$ cat config.mk
export PLATFORM = asap7
export DESIGN_NAME = writeback_unit
export DESIGN_NICKNAME = d
export VERILOG_FILES = /design/src/rtl/writeback_unit.sv
export SDC_FILE = /design/constraint.sdc
export NUM_CORES = 1
export LEC_CHECK = 0
export ABC_AREA = 1
export BUFFER_PORTS_ARGS = -buffer_cell BUFx2_ASAP7_75t_R
export CAP_MARGIN = 25
export CORE_MARGIN = 1
export CORE_UTILIZATION = 30
export CORNER = BC
export CTS_CLUSTER_DIAMETER = 5
export DETAILED_ROUTE_END_ITERATION = 8
export HOLD_SLACK_MARGIN = 5.0
export PLACE_DENSITY_LB_ADDON = 0.25
export SLEW_MARGIN = 20
export SYNTH_ARGS = -nofsm -noshare
export SYNTH_HDL_FRONTEND = slang
export SYNTH_SLANG_ARGS = --single-unit
$ cat constraint.sdc
# times in ps, capacitances in fF
create_clock -name clk -period 250 [get_ports clk]
set_input_delay 25 -clock clk [delete_from_list [all_inputs] [get_ports clk]]
set_output_delay 25 -clock clk [all_outputs]
set_load 1 [all_outputs]
$ cat src/rtl/writeback_unit.sv
// Writeback stage: captures memory-stage output, squashes wrong-path work,
// drives register-file port-2 load controls, halts and counts retirements.
module writeback_unit #(
  parameter int          CNT_W     = 16,
  parameter logic [31:0] NOP_INSTR = 32'hF000_0000
) (
  input  logic             clk,
  input  logic             rst_n,
  input  logic [31:0]      instr_in,
  input  logic             branch_in,
  input  logic [6:0]       pc_in,
  input  logic             branch_ref_global,
  input  logic             stall,
  output logic [31:0]      instr_output,
  output logic [6:0]       pc_out,
  output logic [3:0]       rd,
  output logic             w_en2,
  output logic             sel_w_data,
  output logic             valid,
  output logic             is_halt,
  output logic [CNT_W-1:0] retire_count
);

  typedef enum logic {
    RUN    = 1'b0,
    HALTED = 1'b1
  } state_e;

  localparam logic [6:0] OP_HALT = 7'b0101010;

  state_e            state_q, state_d;
  logic [31:0]       instr_q, instr_d;
  logic [6:0]        pc_q, pc_d;
  logic              valid_q, valid_d;
  logic [CNT_W-1:0]  cnt_q, cnt_d;

  logic [6:0] opcode;
  logic       load;
  logic       halt_ret;

  assign opcode   = instr_q[27:21];
  assign load     = (opcode[6:3] == 4'b1000) ||
                    ((opcode[6:5] == 2'b11) && !opcode[4]);
  assign halt_ret = valid_q && (opcode == OP_HALT);

  always_ff @(posedge clk or negedge rst_n) begin
    if (!rst_n) begin
      state_q <= RUN;
      instr_q <= NOP_INSTR;
      pc_q    <= '0;
      valid_q <= 1'b0;
      cnt_q   <= '0;
    end else begin
      state_q <= state_d;
      instr_q <= instr_d;
      pc_q    <= pc_d;
      valid_q <= valid_d;
      cnt_q   <= cnt_d;
    end
  end

  always_comb begin
    state_d = state_q;
    instr_d = instr_q;
    pc_d    = pc_q;
    valid_d = valid_q;
    cnt_d   = cnt_q;
    if (!stall) begin
      unique case (state_q)
        RUN: begin
          if (valid_q && (cnt_q != {CNT_W{1'b1}}))
            cnt_d = cnt_q + CNT_W'(1);
          // A retiring HALT wins over whatever is arriving this edge
          if (halt_ret) begin
            state_d = HALTED;
            instr_d = NOP_INSTR;
            valid_d = 1'b0;
          end else begin
            pc_d = pc_in;
            if (branch_in != branch_ref_global) begin
              instr_d = NOP_INSTR;
              valid_d = 1'b0;
            end else begin
              instr_d = instr_in;
              valid_d = (instr_in[31:28] != 4'b1111);
            end
          end
        end
        HALTED: begin
          instr_d = NOP_INSTR;
          valid_d = 1'b0;
        end
      endcase
    end
  end

  assign instr_output = instr_q;
  assign pc_out       = pc_q;
  assign rd           = instr_q[15:12];
  assign valid        = valid_q;
  assign sel_w_data   = load;
  assign w_en2        = valid_q && load && !stall;
  assign is_halt      = (state_q == HALTED);
  assign retire_count = cnt_q;

endmodule

$ cat asap7_excerpts/config.mk
# Excerpt of asap7/config.mk
# The design's config.mk overrides what is set with ?=.
export DONT_USE_CELLS          = *x1p*_ASAP7* *xp*_ASAP7*
export DONT_USE_CELLS          += SDF* ICG*
export PLACE_DENSITY ?= 0.60
export MIN_ROUTING_LAYER       ?= M2
export MIN_CLK_ROUTING_LAYER   ?= M4
export MAX_ROUTING_LAYER       ?= M7
$ cat asap7_excerpts/tech.lef
# Excerpt of asap7/lef/asap7_tech_1x_201209.lef
LAYER M2
  TYPE ROUTING ;
  DIRECTION HORIZONTAL ;
  WIDTH 0.018 ;
  PITCH 0.045 0.036 ;
END M2
LAYER M3
  TYPE ROUTING ;
  DIRECTION VERTICAL ;
  PITCH 0.036 ;
  WIDTH 0.018 ;
END M3
LAYER M4
  TYPE ROUTING ;
  DIRECTION HORIZONTAL ;
  PITCH 0.048 ;
  WIDTH 0.024 ;
END M4
LAYER M5
  TYPE ROUTING ;
  DIRECTION VERTICAL ;
  PITCH 0.048 ;
  WIDTH 0.024 ;
END M5
LAYER M6
  TYPE ROUTING ;
  DIRECTION HORIZONTAL ;
  PITCH 0.064 ;
  WIDTH 0.032 ;
END M6
LAYER M7
  TYPE ROUTING ;
  DIRECTION VERTICAL ;
  PITCH 0.064 ;
  WIDTH 0.032 ;
  TYPE ROUTING ;
  DIRECTION VERTICAL ;
END M7
# Excerpt of asap7/lef/asap7sc7p5t_28_R_1x_220121a.lef
SITE asap7sc7p5t
  CLASS CORE ;
  SIZE 0.054 BY 0.270 ;
END asap7sc7p5t
$ cat asap7_excerpts/setRC.tcl
# Excerpt of asap7/setRC.tcl
# kohm/um and fF/um, for estimates until the routed wires are extracted.
set_layer_rc -layer M2 -resistance 4.62311E-02 -capacitance 1.84542E-01
set_layer_rc -layer M3 -resistance 3.63251E-02 -capacitance 1.53955E-01
set_layer_rc -layer M4 -resistance 2.03083E-02 -capacitance 1.89434E-01
set_layer_rc -layer M5 -resistance 1.93005E-02 -capacitance 1.71593E-01
set_layer_rc -layer M6 -resistance 1.18619E-02 -capacitance 1.76146E-01
set_layer_rc -layer M7 -resistance 1.25311E-02 -capacitance 1.47030E-01
set_wire_rc -signal -resistance 3.23151E-02 -capacitance 1.73323E-01
set_wire_rc -clock -resistance 5.13971E-02 -capacitance 1.44549E-01
$ cat asap7_excerpts/cells.lib
/* Parts of the Liberty data used for synthesis and timing (excerpt, values as in the source).
   Cells: for some kinds of gate, the type with the most total area after synthesis of the first
   run. Some cells of the worst setup path after layout of the first run are included. Some of that
   path's arcs have their delay table, in full. Of an arc's conditions, only those that set its
   delay on the path are kept. Units and nominal conditions, the same in each file, are given once.
   Other cells, attributes and tables are omitted. */
/* asap7/lib/NLDM/asap7sc7p5t_AO_RVT_FF_nldm_211120.lib.gz */
library (asap7sc7p5t_AO_RVT_FF_nldm_211120) {
  delay_model : table_lookup;
  capacitive_load_unit (1,ff);
  leakage_power_unit : "1pW";
  time_unit : "1ps";
  voltage_unit : "1V";
  nom_temperature : 0;
  nom_voltage : 0.77;
  operating_conditions (PVT_0P77V_0C) {
    process : 1;
    temperature : 0;
    voltage : 0.77;
  }
  lu_table_template (delay_template_7x7_x1) {
    variable_1 : input_net_transition;
    variable_2 : total_output_net_capacitance;
  }
  cell (AO21x1_ASAP7_75t_R) {
    area : 0.08748;
    leakage_power () {
      value : 82.0151;
    }
    pin (Y) {
      direction : output;
      function : "(A1 * A2) + (B)";
    }
    pin (A1) {
      direction : input;
      capacitance : 0.620008;
    }
    pin (A2) {
      direction : input;
      capacitance : 0.634173;
    }
    pin (B) {
      direction : input;
      capacitance : 0.634463;
    }
  }
  cell (AOI22x1_ASAP7_75t_R) {
    area : 0.1458;
    pin (Y) {
      direction : output;
      function : "(!A1 * !B1) + (!A1 * !B2) + (!A2 * !B1) + (!A2 * !B2)";
      timing () {
        related_pin : "A1";
        timing_sense : negative_unate;
        timing_type : combinational;
        when : "(A2 * !B1 * B2)";
        cell_rise (delay_template_7x7_x1) {
          index_1 ("5, 10, 20, 40, 80, 160, 320");
          index_2 ("0.72, 1.44, 2.88, 5.76, 11.52, 23.04, 46.08");
          values ( \
            "8.9362, 10.8335, 14.4998, 21.8148, 36.3995, 65.5489, 123.84", \
            "10.4653, 12.3534, 16.0783, 23.3847, 37.9256, 67.0788, 125.331", \
            "13.2401, 15.4422, 19.155, 26.5343, 41.1224, 70.1051, 128.306", \
            "17.2569, 20.0183, 24.8198, 33.1039, 47.7775, 76.7941, 134.913", \
            "22.781, 26.391, 32.4865, 43.3369, 60.4482, 89.5906, 147.263", \
            "31.0054, 35.4368, 43.4653, 57.3503, 79.4644, 115.2, 174.116", \
            "43.5991, 49.511, 59.6274, 77.1541, 106.175, 152.011, 224.572" \
          );
        }
      }
    }
    pin (A1) {
      direction : input;
      capacitance : 1.19891;
    }
    pin (A2) {
      direction : input;
      capacitance : 1.33496;
    }
    pin (B1) {
      direction : input;
      capacitance : 1.10319;
    }
    pin (B2) {
      direction : input;
      capacitance : 1.24856;
    }
  }
}
/* asap7/lib/NLDM/asap7sc7p5t_INVBUF_RVT_FF_nldm_220122.lib.gz */
library (asap7sc7p5t_INVBUF_RVT_FF_nldm_211120) {
  cell (INVx1_ASAP7_75t_R) {
    area : 0.04374;
    leakage_power () {
      value : 32.6162;
    }
    pin (Y) {
      direction : output;
      function : "!A";
    }
    pin (A) {
      direction : input;
      capacitance : 0.683716;
    }
  }
}
/* asap7/lib/NLDM/asap7sc7p5t_SIMPLE_RVT_FF_nldm_211120.lib.gz */
library (asap7sc7p5t_SIMPLE_RVT_FF_nldm_250407) {
  lu_table_template (delay_template_7x7) {
    variable_1 : input_net_transition;
    variable_2 : total_output_net_capacitance;
  }
  cell (NOR2x1_ASAP7_75t_R) {
    area : 0.08748;
    cell_leakage_power : 45.8729;
    leakage_power () {
      value : 45.8729;
    }
    pin (Y) {
      direction : output;
      function : "(!A * !B)";
      timing () {
        related_pin : "A";
        timing_sense : negative_unate;
        timing_type : combinational;
        cell_rise (delay_template_7x7) {
          index_1 ("5, 10, 20, 40, 80, 160, 320");
          index_2 ("0.72, 1.44, 2.88, 5.76, 11.52, 23.04, 46.08");
          values ( \
            "6.86443, 8.7756, 12.5136, 19.903, 34.6269, 64.0376, 122.84", \
            "8.09743, 10.0696, 13.8263, 21.2394, 35.9857, 65.4102, 124.214", \
            "9.68593, 12.0373, 16.2116, 23.694, 38.4751, 67.9067, 126.715", \
            "11.8207, 14.7139, 19.708, 28.227, 43.2802, 72.8003, 131.671", \
            "14.3046, 18.1744, 24.5239, 34.8944, 52.2046, 82.3969, 141.324", \
            "17.0951, 22.3245, 30.7872, 44.084, 65.2124, 100.05, 160.623", \
            "20.6172, 27.5904, 38.7637, 56.2782, 83.3718, 126.063, 195.986" \
          );
        }
      }
    }
    pin (A) {
      direction : input;
      capacitance : 1.08944;
    }
    pin (B) {
      direction : input;
      capacitance : 1.10419;
    }
  }
}
/* asap7/lib/NLDM/asap7sc7p5t_SEQ_RVT_FF_nldm_220123.lib */
library (asap7sc7p5t_SEQ_RVT_FF_nldm_220123) {
  cell (DFFASRHQNx1_ASAP7_75t_R) {
    area : 0.37908;
    leakage_power () {
      value : 190.671;
    }
    pin (QN) {
      direction : output;
      function : "IQN";
    }
    pin (CLK) {
      direction : input;
      capacitance : 0.503152;
    }
    pin (D) {
      direction : input;
      capacitance : 0.623429;
    }
    pin (RESETN) {
      direction : input;
      capacitance : 0.802909;
    }
    pin (SETN) {
      direction : input;
      capacitance : 1.16446;
    }
    ff (IQN,IQNN) {
      clear : "!SETN";
      clocked_on : "CLK";
      next_state : "!D";
      preset : "!RESETN";
    }
  }
}
The excerpt's cells in the synthesized netlist of the first run
Instances and area: DFFASRHQNx1 (number 57, total area 21.608 sq um); NOR2x1 (number 50, total area 4.374 sq um); AO21x1 (number 37, total area 3.237 sq um); INVx1 (number 66, total area 2.887 sq um); AOI22x1 (number 4, total area 0.583 sq um); other types (24) (number 104, total area 11.504 sq um); all cells (number 318, total area 44.192 sq um).

Worst setup path after layout of the first run, arc by arc
With extracted wires. A load is pins plus wire; the timer also models wire resistance, so a delay can differ from the table's value at that load.

Path kind: flip-flop to flip-flop. Launch clock arrival: 45.9 ps.

Arc by arc: DFFASRHQNx1 (pins CLK to QN, edge in and out rise to fall, wire delay to the input 0.0 ps, input slew 15.6 ps, fanout 4, output load 3.97 fF, cell delay 53.2 ps, output arrival 99.1 ps); NOR2x1 (pins A to Y, edge in and out fall to rise, wire delay to the input 0.5 ps, input slew 33.8 ps, fanout 1, output load 1.27 fF, cell delay 13.2 ps, output arrival 112.8 ps); NAND2x1 (pins A to Y, edge in and out rise to fall, wire delay to the input 0.1 ps, input slew 16.1 ps, fanout 2, output load 2.38 fF, cell delay 11.1 ps, output arrival 124.0 ps); OAI21x1 (pins A1 to Y, edge in and out fall to rise, wire delay to the input 0.1 ps, input slew 15.5 ps, fanout 9, output load 8.38 fF, cell delay 29.6 ps, output arrival 153.7 ps); NOR2x2 (pins B to Y, edge in and out rise to fall, wire delay to the input 1.9 ps, input slew 56.5 ps, fanout 33, output load 29.14 fF, cell delay 52.3 ps, output arrival 207.9 ps); AOI22x1 (pins A1 to Y, edge in and out fall to rise, wire delay to the input 2.2 ps, input slew 87.7 ps, fanout 1, output load 0.75 fF, cell delay 23.7 ps, output arrival 233.8 ps); BUFx2 (pins A to Y, edge in and out rise to rise, wire delay to the input 0.1 ps, input slew 26.4 ps, fanout 1, output load 0.80 fF, cell delay 17.2 ps, output arrival 251.1 ps).

Data arrival time: 251.2 ps. Required time: 282.6 ps. Slack: 31.4 ps.

==> results.cfg, run 1 <==
[setup_path]
crit_fanout = 33
critical_path.cell_chain = NOR2x1 -> NAND2x1 -> OAI21x1 -> NOR2x2 -> AOI22x1 -> BUFx2
worstRegToRegCells = 6
crit_required_ps = 283
start_kind = register
critical_path.slowest_cell = DFFASRHQNx1
critical_path_class = reg2reg
setup.worst_path.end_class = register
critical_path.max_stage_delay_ps = 53
crit_arrival_ps = 251

[sta]
report.final.setup_viol = 0
fin_crit_sh_pct = 87.5
final_hold_viol_count = 0
fmax_ghz = 4.57
skew_ps = 2.63
post-route-min-period_ps = 219
maxSlewViolCount = 0
whs_ps = 9.41
timing.slew.headroom_pct = 66.1
final.setup.tns_ps = 0
unrepaired_setup_endpoints_after_global_routing = no
worst_pin_slew_ps = 108

[global_route]
grt_max_degree = 34
grt-ovfl-total = 0
grt_util_overall_pct = 6.28
global_route_wire_length_before_repair_mm = 1.57
first_global_vias = 3563

[drt]
route.detailed.wl_per_inst_microns = 1.47
drc = 0
m2Wirelength_microns = 374
highest_metal_layer_with_signal_wires = M5
vias = 3434
dr_wl_m3_microns = 444
detailedRoute.firstPassIterationCount = 3
routed_wl_microns = 968
route.antenna.remaining_nets = 0
drtIter0Drc = 39
via_per_inst = 5.21
wl_m4_microns = 101

[cts]
numClockSinks = 57
cts_buffers = 9
clock_root_buffer_master = BUFx4
post_cts.resized_instances = 0
worst_setup_hold_path_clk_slew_ps = 16
cts.htree.levels = 3
cts_tree = done
clk-insertion-delay-late_ps = 46
clk_path_buf_depth = 2

[finish]
layout.cell_area.non_filler_sq_um = 64.0
nNetsFinal = 610
drive_gt1_share_pct = 44.1
antenna_cell_count = 0
flow.area_growth_from_synthesis_pct = 44.9
fillerInstances = 770
final_util_pct = 44.6

[place]
dpl_cell_area_sq_um = 56.1
buffer_ports.inserted = 106
hpwl_microns = 704
gp_congestion = 0.550

[synthesis]
dominantRegCellSynth = DFFASRHQNx1
yosysUniqueCellTypes = 29
synth.avg_cell_area_sq_um = 0.139
synthMostInstantiatedCell = INVx1
synth_async_sr_flop_share_pct = 100
netlist_area_sq_um = 44.2
synth.ff_latch_count = 57
synth_area_leaders = DFFASRHQNx1 49%, NOR2x1 9.9%, AO21x1 7.3%, INVx1 6.5%, NOR2x2 4.0%
synth-warning-count = 1
synth.cells.most_frequent = 66 x INVx1, 57 x DFFASRHQNx1, 50 x NOR2x1
synthDominantAreaCellType = DFFASRHQNx1
synthDominantCellAreaShare_pct = 48.9
seq_area_frac_synth_pct = 48.9
post_synth_inst_count = 318

[worst_hold_path]
worst_hold_path.num_cells = 3
min_path_type = in2reg

[floorplanning]
die_area_sq_um = 200
fp.dieW_microns = 14.1
die_h_microns = 14.1
io_pins = 107
floorplan.initialDensity_pct = 30.8
std_cell_rows = 44
core-area_sq_um = 144

[status]
run_status = finished, final reports clean

[job]
cap_violations = 0

[pwr]
ir_drop_v = 0.00389
power.total_mw = 0.953
p_leak_nw = 29.9
power_per_cell_area_nw_per_um2 = 14900
==> state kept, by name, summed over array words and instances (netlist names) <==
signal	count
instr_output	32
retire_count	16
pc_out	7
is_halt	1
valid	1
==> metal layers <==
layer,up-vias,global-route usage [%]
M6,0,0
M2,1810,12.7
M3,176,11.7
M5,0,2.40
M7,-,0
M1,1390,-
M4,58,4.25
==> cells by family after synthesis <==
kind of cell | after synthesis | share of synthesized area (%)
and+or+nand+nor | 111 | 24.9
other | 1 | 0.0990
xor gates and xnor gates | 7 | 2.57
buffers and inverters | 82 | 9.83
AOI/OAI and AO/OA | 60 | 13.7
DFF | 57 | 48.9
==> through the flow <==
step           setup slack (ps)  cells
2_1_floorplan              66.8    374
3_3_place_gp               38.9    558
3_5_place_dp               36.1    558
4_1_cts                    29.7    658
5_1_grt                    21.3    659
6_report                   31.4    659
==> critical path: cells and delay by family (launching register included) <==
family	cells	cell delay (ps)
AND/OR/NAND/NOR	3	77
flip-flops	1	53
AO/OA/AOI/OAI	2	53
buffers and inverters	1	17
==> final timing paths <==
path / startpoint / end / slack, ps
max in group asynchronous: rst_n / instr_output[1]$_DFFE_PN0N_ / 177
min in group asynchronous: rst_n / retire_count[3]$_DFFE_PN0P_ / 17
worst max-delay path: instr_output[24]$_DFFE_PN0N_ / instr_output[28]$_DFFE_PN1N_ / 31
worst max register to register: instr_output[24]$_DFFE_PN0N_ / instr_output[28]$_DFFE_PN1N_ / 31
worst min-delay path: stall / instr_output[30]$_DFFE_PN1N_ / 9
worst min register to register: retire_count[15]$_DFFE_PN0P_ / retire_count[15]$_DFFE_PN0P_ / 43
==> timing repair <==
item	CTS	global route
hold endpoints to repair	62	1
hold buffers	84	1
setup buffers	0	0
==> area by class of cell <==
class | instances | area (sq um) | share of cell area [%]
sequential | 57 | 21.6 | 33.7
multi-input combinational | 178 | 18.2 | 28.4
timing repair buffer | 195 | 14.4 | 22.5
inverter | 68 | 3.03 | 4.74
tap | 88 | 2.57 | 4.01
tie | 57 | 2.49 | 3.89
clock buffer | 12 | 1.44 | 2.25
clock inverter | 4 | 0.306 | 0.478
==> cell usage in the layout, fill, tap and decap left out, types with 2 or more instances in the layout <==
cell         Yosys  final
AND2x2          16     16
TIEHIx1          1     57
INVx3            0      3
NAND2x1         19     19
NOR3x1           3      3
BUFx6f           3      2
AND3x1           4      4
BUFx8            0      3
AOI21x1         10     10
XOR2x2           5      5
NAND2x2          2      2
OAI21x1          8      8
NOR2x1          50     50
INVx4            1      2
NOR2x2          12     12
DFFASRHQNx1     57     57
AO21x1          37     37
BUFx2            8    191
BUFx4            0      9
BUFx3            2      2
INVx1           66     66
AOI22x1          4      4
==> report_power, final <==
group          internal [mW]  switching, mW
clock                  0.147          0.136
combinational          0.157          0.146
sequential             0.312         0.0545
Power figures use the tool's default switching activity.
==> run 2: changes to the inputs <==
==> constraint.sdc (replaced) <==
# times in ps, capacitances in fF
create_clock -name clk -period 180 [get_ports clk]
set_input_delay 18 -clock clk [delete_from_list [all_inputs] [get_ports clk]]
set_output_delay 18 -clock clk [all_outputs]
set_load 1 [all_outputs]
==> run 2 against run 1 <==
  * Wire length is 8.3% higher
  * Design area rose by 7.3%
  * Critical path depth down 2
  * Largest cell class unchanged
  * Sequential power up 33%
  * Highest routed layer unchanged
  * Global-route usage increased by 0.38 points
  * Register-to-register slack got worse by 27 ps
  * Largest power group is now combinational logic
==> results.cfg, run 2 (same netlist as run 1, synthesis figures left out) <==
[setup_path]
cp_top_family = flip-flops
crit_fanout = 3
crit_required_ps = 162
critical_path.max_stage_delay_ps = 48
critical_path.slowest_cell = DFFASRHQNx1
path_buf_inv = 2
critical_path_class = reg2out
start_kind = register
critical_path.cell_chain = INVx1 -> OA211x2 -> AND3x1 -> BUFx3
setup.worst_path.end_class = primary output
crit_arrival_ps = 160

[sta]
worst_pin_slew_ps = 80.4
fmax_ghz = 5.61
maxSlewViolCount = 0
final_hold_viol_count = 0
skew_ps = 2.70
report.final.setup_viol = 0
timing.slew.headroom_pct = 74.9
post-route-min-period_ps = 178
fin_crit_sh_pct = 99.1
whs_ps = 7.70
unrepaired_setup_endpoints_after_global_routing = yes

[drt]
via_per_inst = 5.21
routed_wl_mm = 1.05
route.antenna.remaining_nets = 0
detailedRoute.firstPassIterationCount = 2
drtIter0Drc = 47
vias = 3717
route.detailed.wl_per_inst_microns = 1.47
drc = 0

[cts]
numClockSinks = 57
clock_root_buffer_master = BUFx4
clk_path_buf_depth = 2
cts_buffers = 9
cts_tree = done
cts.htree.levels = 3
clk-insertion-delay-late_ps = 46
worst_setup_hold_path_clk_slew_ps = 15

[finish]
multi_input_comb_area_sq_um = 18.2
largest_register_ff_count = 32
antenna_cell_count = 0
most_frequent_cells_in_the_layout = 221 x BUFx2, 66 x INVx1, 57 x DFFASRHQNx1, 57 x TIEHIx1, 50 x NOR2x1
fillerInstances = 724
layout.cell_area.non_filler_sq_um = 68.7
final-instance-count-excl-fill = 713
layout.area.seq_sq_um = 21.6
final_util_pct = 47.8
drive_gt1_share_pct = 49.0
flow.area_growth_from_synthesis_pct = 55.5
commonest_non_fill_non_tap_cell_in_the_layout = BUFx2
nNetsFinal = 664

[floorplanning]
die_h_microns = 14.1
core-area_sq_um = 144
std_cell_rows = 44
floorplan.initialDensity_pct = 30.8
io_pins = 107
fp.dieW_microns = 14.1
die_area_sq_um = 200

[global_route]
first_global_vias = 3658
grt-ovfl-total = 0
grt_util_overall_pct = 6.66
global_route_wire_length_before_repair_mm = 1.67
grt_max_degree = 23

[pwr]
clockPowerShare_pct = 31.7
power_per_cell_area_nw_per_um2 = 21100
internal_power_mw = 0.970
p_switching_mw = 0.482
p_leak_nw = 33.9
p_seq_share_pct = 33.4
sw_frac_of_total_pct = 33.2
power.combinational.fraction_pct = 34.9
ir_drop_v = 0.00651

[place]
dpl_cell_area_sq_um = 57.7
placedCellCount = 576
buffer_ports.inserted = 106
hpwl_microns = 742
gp_congestion = 0.537

[status]
run_status = finished, final reports clean

[job]
cap_violations = 0

[worst_hold_path]
min_path_type = in2reg
-- run 2: cell count changes in the layout (fill, tap and decap cells not counted), sizes merged --
cell	before	now
BUF	207	263
INV	72	70
-- run 2: layer usage --
layer	up-vias	global-route usage [%]	wire length [microns]
M1	1498	-	-
M2	1968	14.3	398
M3	196	12.2	486
M4	55	4.21	114
M5	0	2.33	49
M6	0	0	0
M7	-	0	0
-- run 2: metrics by stage --
step,power (mW),setup TNS [ps],setup WS (ps)
final,1.45,0,1.64
after global routing,1.51,-8.75,-5.11
after CTS,1.45,0,1.12
after detailed placement,0.943,0,10.0
after global placement,0.942,0,13.2
after floorplan,0.776,-8.82,-2.55
-- run 2: cell type report --
| type | count | share of cell area, % |
|---|---|---|
| repair buffers | 249 | 27.3 |
| clock buffers | 14 | 2.72 |
| well taps | 88 | 3.73 |
| flip-flops and latches | 57 | 31.4 |
| inverters | 68 | 4.41 |
| clock inverters | 2 | 0.276 |
| tie cells | 57 | 3.63 |
| multi-input cells | 178 | 26.5 |
-- run 2: timing repair --
| item | 4_1_cts | 5_1_grt |
|---|---|---|
| endpoints found under the hold margin | 62 | 11 |
| pin swaps | 0 | 1 |
| cloned | 0 | 1 |
| setup buffers | 2 | 3 |
| endpoints found under the setup margin | 1 | 7 |
| gates resized for setup | 0 | 3 |
| hold buffers | 104 | 11 |
-- run 2: worst register-to-register path, stage by stage (launching register included) --
cell	delay (ps)
DFFASRHQNx1	53
NOR2x1	13
NAND2x1	12
OAI21x1	25
NOR2x2	19
BUFx4f	22
AOI22x1	18
-- run 2: worst paths after layout --
path | startpoint | end | slack (ps) | cells past startpoint
max in group asynchronous | rst_n | pc_out[0]$_DFFE_PN0P_ | 123 | 5
min | instr_in[16] | instr_output[16]$_DFFE_PN0N_ | 8 | 4
max | instr_output[27]$_DFFE_PN0N_ | w_en2 | 2 | 4
max reg2reg | instr_output[22]$_DFFE_PN0N_ | instr_output[29]$_DFFE_PN1N_ | 5 | 6
min reg2reg | instr_output[28]$_DFFE_PN1N_ | instr_output[28]$_DFFE_PN1N_ | 40 | 1
min in group asynchronous | rst_n | instr_output[28]$_DFFE_PN1N_ | 9 | 4
-- run 2: power by group through the flow --
stage / Clock [mW] / Sequential, mW / Combinational, mW
2_1_floorplan: 0 / 0.511 / 0.266
3_3_place_gp: 0 / 0.494 / 0.447
3_5_place_dp: 0 / 0.495 / 0.448
4_1_cts: 0.467 / 0.486 / 0.501
5_1_grt: 0.483 / 0.488 / 0.534
6_report: 0.460 / 0.485 / 0.507
==> run 3: changes to the inputs <==
--- a/config.mk
+++ b/config.mk
@@ -8,6 +8,7 @@
 export ABC_AREA = 1
 export BUFFER_PORTS_ARGS = -buffer_cell BUFx2_ASAP7_75t_R
 export CAP_MARGIN = 25
+export CORE_ASPECT_RATIO = 0.9
 export CORE_MARGIN = 1
 export CORE_UTILIZATION = 30
 export CORNER = BC
==> run 3 against run 2 <==
  * Maximum frequency decreased by 0.60%
  * Global-route usage about the same
  * Sequential cell count unchanged
  * Sequential share of layout area increased by 0.22 points
  * Final cell count decreased by 1.3%
  * Non-clock buffer count decreased by 5
  * Core utilization decreased by 0.60 points
  * Register-to-register slack got worse by 4 ps
  * Critical path depth increased by 4
  * Wire length decreased by 2.3%
  * Largest cell class unchanged
==> results.cfg, run 3 (same netlist as run 1, synthesis figures left out) <==
[drt]
drtIter0Drc = 20
drc = 0
vias = 3608
detailedRoute.firstPassIterationCount = 3
route.detailed.wl_per_inst_microns = 1.45
route.antenna.remaining_nets = 0
via_per_inst = 5.13
routed_wl_mm = 1.02

[floorplanning]
die_h_microns = 13.5
die_area_sq_um = 200
core-area_sq_um = 145
floorplan.initialDensity_pct = 30.6
std_cell_rows = 42
fp.dieW_microns = 14.8
io_pins = 107

[setup_path]
critical_path_class = reg2reg
regToRegSetupSlack_ps = 0.6
crit_arrival_ps = 212
crit_fanout = 19
crit_required_ps = 213
start_kind = register
capture_instance_of_the_worst_register_to_register_path = instr_output[10]$_DFFE_PN0N_
worstRegToRegCells = 8
timing.rr.start = instr_output[26]$_DFFE_PN0N_
setup.worst_path.end_class = register

[cts]
cts.htree.levels = 3
numClockSinks = 57
cts_buffers = 9
clk_path_buf_depth = 2
clk-insertion-delay-late_ps = 46
clock_root_buffer_master = BUFx4
cts_tree = done
worst_setup_hold_path_clk_slew_ps = 14

[pwr]
ir_drop_v = 0.00644
power.total_mw = 1.47
power_per_cell_area_nw_per_um2 = 21500
p_leak_nw = 33.7

[global_route]
global_route_wire_length_before_repair_mm = 1.67
grt_util_overall_pct = 6.66
grt_max_degree = 32
grt-ovfl-total = 0
first_global_vias = 3732

[sta]
report.final.setup_viol = 0
finalWorstSetupSlack_ps = 0.569
unrepaired_setup_endpoints_after_global_routing = yes
worst_pin_slew_ps = 91.8
timing.slew.headroom_pct = 71.3
skew_ps = 2.62
fin_crit_sh_pct = 99.7
maxSlewViolCount = 0
post-route-min-period_ps = 179
fmax_ghz = 5.57
final_hold_viol_count = 0

[worst_hold_path]
min_path_type = in2async

[status]
run_status = finished, final reports clean

[finish]
flow.area_growth_from_synthesis_pct = 54.4
fillerInstances = 743
commonest_non_fill_non_tap_cell_in_the_layout = BUFx2
most_frequent_cells_in_the_layout = 217 x BUFx2, 66 x INVx1, 57 x DFFASRHQNx1, 57 x TIEHIx1, 50 x NOR2x1
nNetsFinal = 659
antenna_cell_count = 0
drive_gt1_share_pct = 48.5
largest_register_ff_count = 32

[job]
cap_violations = 0

[place]
gp_congestion = 0.532
hpwl_microns = 722
buffer_ports.inserted = 106
place_ws_ps = 8.56
-- run 3: cell types whose count changed in the layout (fill, tap and decap cells not counted), sizes merged --
cell  delta
INV      -2
BUF      -3
-- run 3: worst max-delay path, stage by stage (launching register included) --
cell	delay, ps
DFFASRHQNx1	45
BUFx3	17
NOR2x1	8
NAND2x1	14
OAI21x1	14
NOR2x2	9
BUFx3	23
AO21x1	17
BUFx2	13
-- run 3: worst max path at each step --
stage	from	endpoint	slack [ps]	cells after the start
global route	instr_output[27]$_DFFE_PN0N_	w_en2	-5	4
finish	instr_output[26]$_DFFE_PN0N_	instr_output[10]$_DFFE_PN0N_	0.6	8
detailed placement	retire_count[0]$_DFFE_PN0P_	retire_count[12]$_DFFE_PN0P_	9	6
global placement	retire_count[0]$_DFFE_PN0P_	retire_count[12]$_DFFE_PN0P_	11	6
CTS	instr_output[27]$_DFFE_PN0N_	w_en2	0.1	4
floorplan	retire_count[1]$_DFFE_PN0P_	retire_count[9]$_DFFE_PN0P_	-3	7
-- run 3: through the flow --
step	hold slack (ps)	std cells	util (%)	setup TNS [ps]	instance area, sq um
finish	7.12	704	47.2	0	68.2
global route	5.03	704	47.2	-27.0	68.2
CTS	5.09	681	46.0	0	66.5
detailed placement	32.1	570	39.7	0	57.4
global placement	32.0	570	39.7	0	57.4
floorplan	-7.79	374	-	-8.82	46.6
-- run 3: timing repair --
action	4_1_cts	5_1_grt
pin swaps	1	0
resized for setup	1	0
endpoints found under the hold margin	66	20
setup buffers	4	3
hold buffers	91	20
endpoints found under the setup margin	1	11
-- run 3: layout make-up --
type | count | area (sq um) | area share [%]
timing repair buffer | 244 | 18.3 | 26.8
multi-input combinational | 178 | 18.2 | 26.7
tie | 57 | 2.49 | 3.65
clock buffer | 16 | 2.16 | 3.16
sequential | 57 | 21.6 | 31.7
tap | 84 | 2.45 | 3.59
inverter | 68 | 3.03 | 4.44
-- run 3: power breakdown --
| part | internal [mW] | total (mW) | switching (mW) |
|---|---|---|---|
| sequential | 0.433 | 0.485 | 0.0514 |
| combinational | 0.269 | 0.509 | 0.240 |
| clock | 0.299 | 0.472 | 0.173 |
| total | 1.00 | 1.47 | 0.465 |
-- run 3: layer usage --
metal  wire [microns]  vias up  GRT usage [%]
M3                487      175           12.9
M2                380     1882           13.6
M5                 56        0           2.83
M7                  0        -              0
M6                  0        0              0
M4                 99       63           3.48
M1                  -     1488              -
